**config.mk**
```make
export PLATFORM = asap7
export DESIGN_NAME = fb_rect_writer_flat
export DESIGN_NICKNAME = d
export VERILOG_FILES = /design/src/rtl/fb_rect_writer_pkg.sv /design/src/rtl/fb_rect_writer_if.sv /design/src/rtl/fb_addr_cursor.sv /design/src/rtl/fb_rect_writer.sv /design/src/flat_wrapper.sv
export SDC_FILE = /design/constraint.sdc
export NUM_CORES = 1
export LEC_CHECK = 0
export BUFFER_PORTS_ARGS = -buffer_cell BUFx2_ASAP7_75t_R
export CELL_PAD_IN_SITES_DETAIL_PLACEMENT = 1
export CELL_PAD_IN_SITES_GLOBAL_PLACEMENT = 2
export CORE_MARGIN = 1.5
export CORE_UTILIZATION = 41
export CORNER = BC
export CTS_CLUSTER_DIAMETER = 10
export CTS_CLUSTER_SIZE = 8
export DETAILED_ROUTE_END_ITERATION = 7
export GPL_TIMING_DRIVEN = 0
export PLACE_DENSITY_LB_ADDON = 0.15
export SLEW_MARGIN = 15
export SYNTH_ARGS = -nofsm -noshare
export SYNTH_HDL_FRONTEND = slang
export SYNTH_HIERARCHICAL = 1
export SYNTH_MINIMUM_KEEP_SIZE = 0
export SYNTH_SLANG_ARGS = --single-unit
```
**constraint.sdc**
```tcl
# times in ps, capacitances in fF
create_clock -name clk -period 412 [get_ports clk]
set_input_delay 61.8 -clock clk [delete_from_list [all_inputs] [get_ports clk]]
set_output_delay 61.8 -clock clk [all_outputs]
set_load 1 [all_outputs]
```
**src/rtl/fb_rect_writer_pkg.sv**
```systemverilog
// rtl/fb_rect_writer_pkg.sv - shared frame-buffer sizes and rectangle-writer FSM encodings
package fb_rect_writer_pkg;

  localparam int unsigned FB_W_DEF        = 320;
  localparam int unsigned FB_H_DEF        = 240;
  localparam int unsigned DISP_ADDR_WIDTH = 17;

  typedef enum logic [1:0] {
    ST_IDLE  = 2'd0,
    ST_SETUP = 2'd1,
    ST_FILL  = 2'd2,
    ST_DONE  = 2'd3
  } state_e;

endpackage

```
**src/rtl/fb_rect_writer_if.sv**
```systemverilog
// rtl/fb_rect_writer_if.sv - rectangle command handshake and frame-buffer write port bundle
interface fb_rect_if #(
  parameter int unsigned ADDR_W = 17
);
  logic              cmd_valid;
  logic              cmd_ready;
  logic [8:0]        cmd_x;
  logic [7:0]        cmd_y;
  logic [8:0]        cmd_w;
  logic [7:0]        cmd_h;
  logic [11:0]       cmd_color;
  logic [ADDR_W-1:0] fb_write_addr;
  logic [11:0]       fb_write_data;
  logic              fb_write_en;
  logic              busy;
  logic              done;
  logic              cmd_err;

  // Command source / frame-buffer observer side
  modport master (
    output cmd_valid, cmd_x, cmd_y, cmd_w, cmd_h, cmd_color,
    input  cmd_ready, fb_write_addr, fb_write_data, fb_write_en, busy, done, cmd_err
  );

  // Rectangle writer side
  modport slave (
    input  cmd_valid, cmd_x, cmd_y, cmd_w, cmd_h, cmd_color,
    output cmd_ready, fb_write_addr, fb_write_data, fb_write_en, busy, done, cmd_err
  );
endinterface

```
**src/rtl/fb_addr_cursor.sv**
```systemverilog
// rtl/fb_addr_cursor.sv - pixel cursor: column/row counters, row base address and last-pixel detect
module fb_addr_cursor #(
  parameter int unsigned FB_W   = 320,
  parameter int unsigned ADDR_W = 17
) (
  input  logic              clk,
  input  logic              reset_n,
  input  logic              load,
  input  logic              step,
  input  logic [8:0]        load_x,
  input  logic [7:0]        load_y,
  input  logic [8:0]        x0,
  input  logic [8:0]        w_eff,
  input  logic [7:0]        h_eff,
  output logic [ADDR_W-1:0] addr,
  output logic              last
);

  logic [8:0]        x_cur_q, x_cur_d;
  logic [8:0]        col_q, col_d;
  logic [7:0]        row_q, row_d;
  logic [ADDR_W-1:0] row_base_q, row_base_d;
  logic              end_of_row;

  assign end_of_row = (col_q == w_eff - 9'd1);
  assign last       = end_of_row && (row_q == h_eff - 8'd1);
  assign addr       = row_base_q + ADDR_W'(x_cur_q);

  // Next cursor position: load the top-left corner, or advance row-major
  always_comb begin
    x_cur_d    = x_cur_q;
    col_d      = col_q;
    row_d      = row_q;
    row_base_d = row_base_q;
    if (load) begin
      x_cur_d    = load_x;
      col_d      = 9'd0;
      row_d      = 8'd0;
      // y*320 as two shifts, no multiplier
      row_base_d = (ADDR_W'(load_y) << 8) + (ADDR_W'(load_y) << 6);
    end else if (step) begin
      if (end_of_row) begin
        x_cur_d    = x0;
        col_d      = 9'd0;
        row_d      = row_q + 8'd1;
        row_base_d = row_base_q + ADDR_W'(FB_W);
      end else begin
        x_cur_d = x_cur_q + 9'd1;
        col_d   = col_q + 9'd1;
      end
    end
  end

  // Cursor state registers
  always_ff @(posedge clk or negedge reset_n) begin
    if (!reset_n) begin
      x_cur_q    <= '0;
      col_q      <= '0;
      row_q      <= '0;
      row_base_q <= '0;
    end else begin
      x_cur_q    <= x_cur_d;
      col_q      <= col_d;
      row_q      <= row_d;
      row_base_q <= row_base_d;
    end
  end

endmodule

```
**src/rtl/fb_rect_writer.sv**
```systemverilog
// rtl/fb_rect_writer.sv - rectangle-fill command engine for the 320x240 RGB444 frame buffer write port
// Optional clipping of partially off-screen rectangles: define FB_RECT_CLIP_EN.
module fb_rect_writer
  import fb_rect_writer_pkg::*;
#(
  parameter int unsigned FB_W   = FB_W_DEF,
  parameter int unsigned FB_H   = FB_H_DEF,
  parameter int unsigned ADDR_W = DISP_ADDR_WIDTH
) (
  input  logic    clk,
  input  logic    reset_n,
  fb_rect_if.slave bus
);

  state_e            state_q;
  logic [8:0]        x0_q, w_q;
  logic [7:0]        y_q, h_q;
  logic [11:0]       color_q;
  logic              cmd_ready_q, busy_q, we_q, done_q, err_q, last_issued_q;
  logic [ADDR_W-1:0] addr_q;
  logic [11:0]       data_q;

  logic [9:0]        x_end;
  logic [8:0]        y_end;
  logic              empty, x_over, y_over, reject;
  logic [8:0]        w_eff;
  logic [7:0]        h_eff;
  logic              accept, issue;
  logic [ADDR_W-1:0] cur_addr;
  logic              cur_last;

  // Extents are widened by one bit so x+w and y+h cannot overflow
  assign x_end  = {1'b0, x0_q} + {1'b0, w_q};
  assign y_end  = {1'b0, y_q} + {1'b0, h_q};
  assign empty  = (w_q == 9'd0) || (h_q == 8'd0) || (x0_q >= 9'(FB_W)) || (y_q >= 8'(FB_H));
  assign x_over = x_end > 10'(FB_W);
  assign y_over = y_end > 9'(FB_H);

`ifdef FB_RECT_CLIP_EN
  assign w_eff  = x_over ? (9'(FB_W) - x0_q) : w_q;
  assign h_eff  = y_over ? (8'(FB_H) - y_q) : h_q;
  assign reject = 1'b0;
`else
  assign w_eff  = w_q;
  assign h_eff  = h_q;
  assign reject = !empty && (x_over || y_over);
`endif

  assign accept = bus.cmd_valid && cmd_ready_q;
  // A pixel is handed to the write port on every SETUP->FILL edge and on each FILL edge until the last one
  assign issue  = ((state_q == ST_SETUP) && !empty && !reject) ||
                  ((state_q == ST_FILL) && !last_issued_q);

  fb_addr_cursor #(
    .FB_W   (FB_W),
    .ADDR_W (ADDR_W)
  ) u_cursor (
    .clk     (clk),
    .reset_n (reset_n),
    .load    (accept),
    .step    (issue),
    .load_x  (bus.cmd_x),
    .load_y  (bus.cmd_y),
    .x0      (x0_q),
    .w_eff   (w_eff),
    .h_eff   (h_eff),
    .addr    (cur_addr),
    .last    (cur_last)
  );

  // Command FSM with command latch and registered handshake/write outputs
  always_ff @(posedge clk or negedge reset_n) begin
    if (!reset_n) begin
      state_q       <= ST_IDLE;
      x0_q          <= '0;
      y_q           <= '0;
      w_q           <= '0;
      h_q           <= '0;
      color_q       <= '0;
      cmd_ready_q   <= 1'b1;
      busy_q        <= 1'b0;
      we_q          <= 1'b0;
      addr_q        <= '0;
      data_q        <= '0;
      done_q        <= 1'b0;
      err_q         <= 1'b0;
      last_issued_q <= 1'b0;
    end else begin
      done_q <= 1'b0;
      err_q  <= 1'b0;
      case (state_q)
        ST_IDLE: begin
          if (accept) begin
            x0_q        <= bus.cmd_x;
            y_q         <= bus.cmd_y;
            w_q         <= bus.cmd_w;
            h_q         <= bus.cmd_h;
            color_q     <= bus.cmd_color;
            cmd_ready_q <= 1'b0;
            busy_q      <= 1'b1;
            state_q     <= ST_SETUP;
          end
        end
        ST_SETUP: begin
          if (empty || reject) begin
            done_q  <= 1'b1;
            err_q   <= reject;
            state_q <= ST_DONE;
          end else begin
            we_q          <= 1'b1;
            addr_q        <= cur_addr;
            data_q        <= color_q;
            last_issued_q <= cur_last;
            state_q       <= ST_FILL;
          end
        end
        ST_FILL: begin
          if (last_issued_q) begin
            we_q    <= 1'b0;
            done_q  <= 1'b1;
            state_q <= ST_DONE;
          end else begin
            addr_q        <= cur_addr;
            last_issued_q <= cur_last;
          end
        end
        ST_DONE: begin
          cmd_ready_q <= 1'b1;
          busy_q      <= 1'b0;
          state_q     <= ST_IDLE;
        end
        default: state_q <= ST_IDLE;
      endcase
    end
  end

  assign bus.cmd_ready     = cmd_ready_q;
  assign bus.busy          = busy_q;
  assign bus.fb_write_en   = we_q;
  assign bus.fb_write_addr = addr_q;
  assign bus.fb_write_data = data_q;
  assign bus.done          = done_q;
  assign bus.cmd_err       = err_q;

endmodule
```
**src/flat_wrapper.sv**
```systemverilog
// flat-port wrapper written by rule: the top's interface ports become plain ports
module fb_rect_writer_flat import fb_rect_writer_pkg::*;
#(
  parameter int unsigned FB_W   = FB_W_DEF,
  parameter int unsigned FB_H   = FB_H_DEF,
  parameter int unsigned ADDR_W = DISP_ADDR_WIDTH
)
  (clk, reset_n, bus_cmd_valid, bus_cmd_x, bus_cmd_y, bus_cmd_w, bus_cmd_h, bus_cmd_color, bus_cmd_ready, bus_fb_write_addr, bus_fb_write_data, bus_fb_write_en, bus_busy, bus_done, bus_cmd_err);
  fb_rect_if #(.ADDR_W(ADDR_W)) bus_i ();
  input  logic clk;
  input  logic reset_n;
  input wire logic [$bits(bus_i.cmd_valid)-1:0] bus_cmd_valid;
  input wire logic [$bits(bus_i.cmd_x)-1:0] bus_cmd_x;
  input wire logic [$bits(bus_i.cmd_y)-1:0] bus_cmd_y;
  input wire logic [$bits(bus_i.cmd_w)-1:0] bus_cmd_w;
  input wire logic [$bits(bus_i.cmd_h)-1:0] bus_cmd_h;
  input wire logic [$bits(bus_i.cmd_color)-1:0] bus_cmd_color;
  output wire logic [$bits(bus_i.cmd_ready)-1:0] bus_cmd_ready;
  output wire logic [$bits(bus_i.fb_write_addr)-1:0] bus_fb_write_addr;
  output wire logic [$bits(bus_i.fb_write_data)-1:0] bus_fb_write_data;
  output wire logic [$bits(bus_i.fb_write_en)-1:0] bus_fb_write_en;
  output wire logic [$bits(bus_i.busy)-1:0] bus_busy;
  output wire logic [$bits(bus_i.done)-1:0] bus_done;
  output wire logic [$bits(bus_i.cmd_err)-1:0] bus_cmd_err;
  assign bus_i.cmd_valid = bus_cmd_valid;
  assign bus_i.cmd_x = bus_cmd_x;
  assign bus_i.cmd_y = bus_cmd_y;
  assign bus_i.cmd_w = bus_cmd_w;
  assign bus_i.cmd_h = bus_cmd_h;
  assign bus_i.cmd_color = bus_cmd_color;
  assign bus_cmd_ready = bus_i.cmd_ready;
  assign bus_fb_write_addr = bus_i.fb_write_addr;
  assign bus_fb_write_data = bus_i.fb_write_data;
  assign bus_fb_write_en = bus_i.fb_write_en;
  assign bus_busy = bus_i.busy;
  assign bus_done = bus_i.done;
  assign bus_cmd_err = bus_i.cmd_err;
  fb_rect_writer #(.FB_W(FB_W), .FB_H(FB_H), .ADDR_W(ADDR_W)) u_core (.clk(clk), .reset_n(reset_n), .bus(bus_i));
endmodule
```
==> impl_table.tex <==
\begin{tabular}{lr}
\hline
Metric & Value \\
\hline
\multicolumn{2}{l}{\textbf{Run status}} \\
Run status & finished clean \\
\multicolumn{2}{l}{\textbf{Floorplan}} \\
Die height & between 15 and 20 um \\
I/O pins & 83 \\
Die X-Extent & approximately 20 um \\
Floorplan die area & roughly 400 um2 \\
Initial core utilization & 41.7\% \\
Core Box Area & 283 um2 \\
Floorplan row count & 62 \\
\multicolumn{2}{l}{\textbf{STA}} \\
Fraction of the cycle the final worst path needs & 96.3\% \\
Total of endpoints with negative setup slack in the final report & 0 \\
Actual transition at the worst max-transition pin & $\sim$120 ps \\
Min setup slack post-route & between 15 and 20 ps \\
Time the worst path needs with I/O delays and setup & 397 ps \\
Achievable clock frequency & $\sim$2.5 GHz \\
Max Slew Vio Count & 0 \\
Slew Limit Headroom & between 60\% and 70\% \\
Hold violation count in the final report & 0 \\
Clock Skews & roughly 6.1 ps \\
Setup repair after global routing missed its margin & false \\
\multicolumn{2}{l}{\textbf{Place}} \\
Placed standard-cell area & approximately 130 um2 \\
Final Wtd Congestion & about 0.56 \\
Placement Setup Slack & -29.5 ps \\
Sum of net half-perimeters after detailed placement & between 2000 and 2500 um \\
Number of placed instances with taps included & between 1,000 and 1,500 \\
Count of buffers inserted at the top-level ports & 82 \\
\multicolumn{2}{l}{\textbf{Cells and area}} \\
Final core utilization & between 40\% and 50\% \\
Count of filler cells inserted in the layout & approximately 1,900 \\
Non-filler instance count after layout & between 1,000 and 1,500 \\
Area growth from synthesis to final layout & 18.3\% \\
Fraction of final layout cells sized beyond drive strength 1 & roughly 36\% \\
Final-stage net count & 1,131 \\
Sequential cell area & about 45 um2 \\
Antenna Cells & 0 \\
Design area & 140 um2 \\
Area of the multi-input gates & 64.0 um2 \\
\multicolumn{2}{l}{\textbf{Drt}} \\
Total vias in the final route & 8,543 \\
DR WL/cell & $\sim$2.3 um \\
DR iter-0 viols & about 160 \\
Average via count per standard cell & about 7.0 \\
Residual antenna-violating net count after detailed routing & 0 \\
Total iterations of the first detailed-routing run & 4 \\
DRC violations left & 0 \\
Detailed Route WL & 2780 um \\
\multicolumn{2}{l}{\textbf{Synthesis}} \\
Syn\_area\_per\_cell & 0.140 um2 \\
Yosys synthesis warning count & 34 \\
Post-Syn Instances & between 800 and 900 \\
Number of unique standard cell types used by synthesis & 44 \\
Summed instance area of the synthesized netlist & $\sim$120 um2 \\
Post-synthesis sequential area ratio & around two fifths \\
Prevailing post-synth register cell & DFFASRHQNx1\_ASAP7\_75t\_R \\
Synthesis-stage register bit count & 120 \\
Ys async rst share & 100\% \\
\multicolumn{2}{l}{\textbf{Worst setup path}} \\
Required time worst endpoint & roughly 460 ps \\
Crit path max fanout & 7 \\
Critical Setup Path Class & register to register \\
Critical R2R Launch & u\_core/h\_eff[1] \\
Nature of the critical path endpoint & register \\
Element type at the critical path start & register \\
Data arrival time of the worst path & between 400 and 500 ps \\
Critical Path Start & u\_core/h\_eff[1] \\
\multicolumn{2}{l}{\textbf{Min path}} \\
Hold crit path type & input pin to register \\
Critical hold path startpoint & bus\_cmd\_valid \\
\multicolumn{2}{l}{\textbf{Clocking}} \\
Root buffer cell & BUFx4\_ASAP7\_75t\_R \\
Number of buffers created by CTS & 17 \\
CTS sink count & 120 \\
CTS H-tree lvls & 4 \\
Clock-pin slew on the worst setup and hold paths & between 10 and 15 ps \\
Buffer depth of the longest clock path & 2 \\
Worst skew pair latency & between 60 and 70 ps \\
CTS tree & done \\
\multicolumn{2}{l}{\textbf{GRT}} \\
GRT Util Overall & under 10\% \\
First-pass GRT wire length & 4300 um \\
Number of global-route vias before repair & $\sim$7,900 \\
Congestion Overflow GR & 0 \\
Largest net degree at the start of global routing & between 40 and 50 \\
\multicolumn{2}{l}{\textbf{Power and ir drop}} \\
Power per cell area & between 20,000 and 25,000 nW/um2 \\
Total power draw & approximately 3.1 mW \\
Static power due to leakage & between 70 and 80 nW \\
Peak supply drop & between 0.006 and 0.007 V \\
\multicolumn{2}{l}{\textbf{Job}} \\
Max Cap Violations & 0 \\
\hline
\end{tabular}
## worst paths after layout
kind	cells past startpoint	slack (ps)	end
worst max register to register	15	15	u_core/u_cursor/x_cur_q[5]
worst min register to register	1	39	u_core/bus.fb_write_data[0]
worst max-delay path	15	15	u_core/u_cursor/x_cur_q[5]
worst min-delay path	2	7	u_core/bus.cmd_ready
max in group asynchronous	3	314	u_core/y_q[3]
min in group asynchronous	2	13	u_core/bus.fb_write_addr[4]
## Yosys cell counts (18+ instances only)
library cell | count | area (um2)
DFFASRHQNx1_ASAP7_75t_R | 120 | 45.5
INVx1_ASAP7_75t_R | 112 | 4.90
AO21x1_ASAP7_75t_R | 67 | 5.86
NOR2x1_ASAP7_75t_R | 59 | 5.16
AND2x2_ASAP7_75t_R | 48 | 4.20
AND3x1_ASAP7_75t_R | 41 | 3.59
BUFx2_ASAP7_75t_R | 37 | 2.70
XNOR2x2_ASAP7_75t_R | 33 | 5.29
OR3x1_ASAP7_75t_R | 31 | 2.71
OR2x2_ASAP7_75t_R | 28 | 2.45
XOR2x2_ASAP7_75t_R | 25 | 4.01
OA21x2_ASAP7_75t_R | 24 | 2.45
NAND2x1_ASAP7_75t_R | 22 | 1.92
AOI21x1_ASAP7_75t_R | 20 | 2.33
AO22x1_ASAP7_75t_R | 18 | 2.36
## metal layers
layer / GRT usage [%] / vias up / wire (um)
M1: - / 3210 / -
M2: 19.2 / 4929 / 1150
M3: 17.8 / 347 / 1420
M4: 1.78 / 57 / 145
M5: 1.90 / 0 / 62
M6: 0 / 0 / 0
M7: 0 / - / 0
## final cells by class
class	instances	share of cell area, %
Tap cell	124	2.59
Inverter	112	3.53
Clock inverter	13	0.826
Buffer	44	2.72
Sequential cell	120	32.6
Clock buffer	19	2.63
Tie cell	120	3.76
Timing Repair Buffer	95	5.43
Multi-Input combinational cell	567	45.9
## report_power, final
group / leakage, nW / internal (mW) / total [mW] / switching, mW
sequential: 13.3 / 0.654 / 0.870 / 0.216
combinational: 56.5 / 0.945 / 1.78 / 0.839
clock: 4.34 / 0.268 / 0.482 / 0.213
total: 74.1 / 1.87 / 3.14 / 1.27
## through the flow
step | hold WS [ps] | setup TNS [ps]
CTS | 1.25 | 0
global route | 2.95 | 0
finish | 6.99 | 0
detailed placement | 39.5 | -370
global placement | 39.2 | -373
floorplan | 36.0 | 0
## sequential cells by signal, indices dropped and copies added (netlist names)
name	flops
u_core/x0_q	9
u_core/bus.busy	1
u_core/last_issued_q	1
u_core/u_cursor/row_q	8
u_core/u_cursor/row_base_q	11
u_core/u_cursor/x_cur_q	9
u_core/u_cursor/col_q	9
u_core/color_q	12
u_core/h_eff	8
u_core/bus.fb_write_addr	17
u_core/bus.fb_write_en	1
u_core/bus.fb_write_data	12
u_core/bus.cmd_err	1
u_core/bus.done	1
u_core/bus.cmd_ready	1
u_core/y_q	8
u_core/state_q	2
u_core/w_eff	9
## timing repair
action / in CTS / in global routing
resized for setup: 2 / 5
hold endpoints to repair: 0 / 1
setup buffers: 7 / 3
setup endpoints to repair: 20 / 26
cloned: 0 / 1
pin swaps: 0 / 0
hold buffers: 0 / 1
## critical path: stages, from the launching register on
cell and delay (ps):
DFFASRHQNx1_ASAP7_75t_R 49, OA22x2_ASAP7_75t_R 26, OR2x2_ASAP7_75t_R 18, FAx1_ASAP7_75t_R 23, MAJx2_ASAP7_75t_R 25, MAJx2_ASAP7_75t_R 18, XOR2x2_ASAP7_75t_R 23, OR4x1_ASAP7_75t_R 14
OA211x2_ASAP7_75t_R 19, BUFx3_ASAP7_75t_R 17, AO21x2_ASAP7_75t_R 21, BUFx6f_ASAP7_75t_R 16, OA31x2_ASAP7_75t_R 32, BUFx3_ASAP7_75t_R 21, AND3x2_ASAP7_75t_R 28, AO221x1_ASAP7_75t_R 24
## cells by family (layout without fill, tap and decap cells)
logic type	after synthesis	count (layout)	share of synthesized area [%]
and+or+nand+nor	275	275	21.5
AOI/OAI and AO/OA	211	212	21.6
buffers and inverters	157	283	7.38
DFF	120	120	38.6
xor gates and xnor gates	63	63	8.63
adders and majority gates	17	17	2.20
other	2	120	0.0742
## placed cells by master (no fill, tap or decap), drive strengths merged, types with 4 or more instances in the layout
cell       instances
AO22              27
AND3              41
OR4               18
NOR2              59
OR2               28
OA211             16
NOR3               4
AOI21             20
FA                 5
AO21              68
AND4              10
NAND3              4
MAJ               12
XNOR2             38
BUF              158
DFFASRHQN        120
AND5               5
OR3               31
OA21              24
OA31               4
NAND2             22
XOR2              25
OR5                5
AO221             13
TIEHI            120
OAI21             12
AND2              48
AO31              13
INV              125
Note: power is estimated with default switching activity, not from simulation.
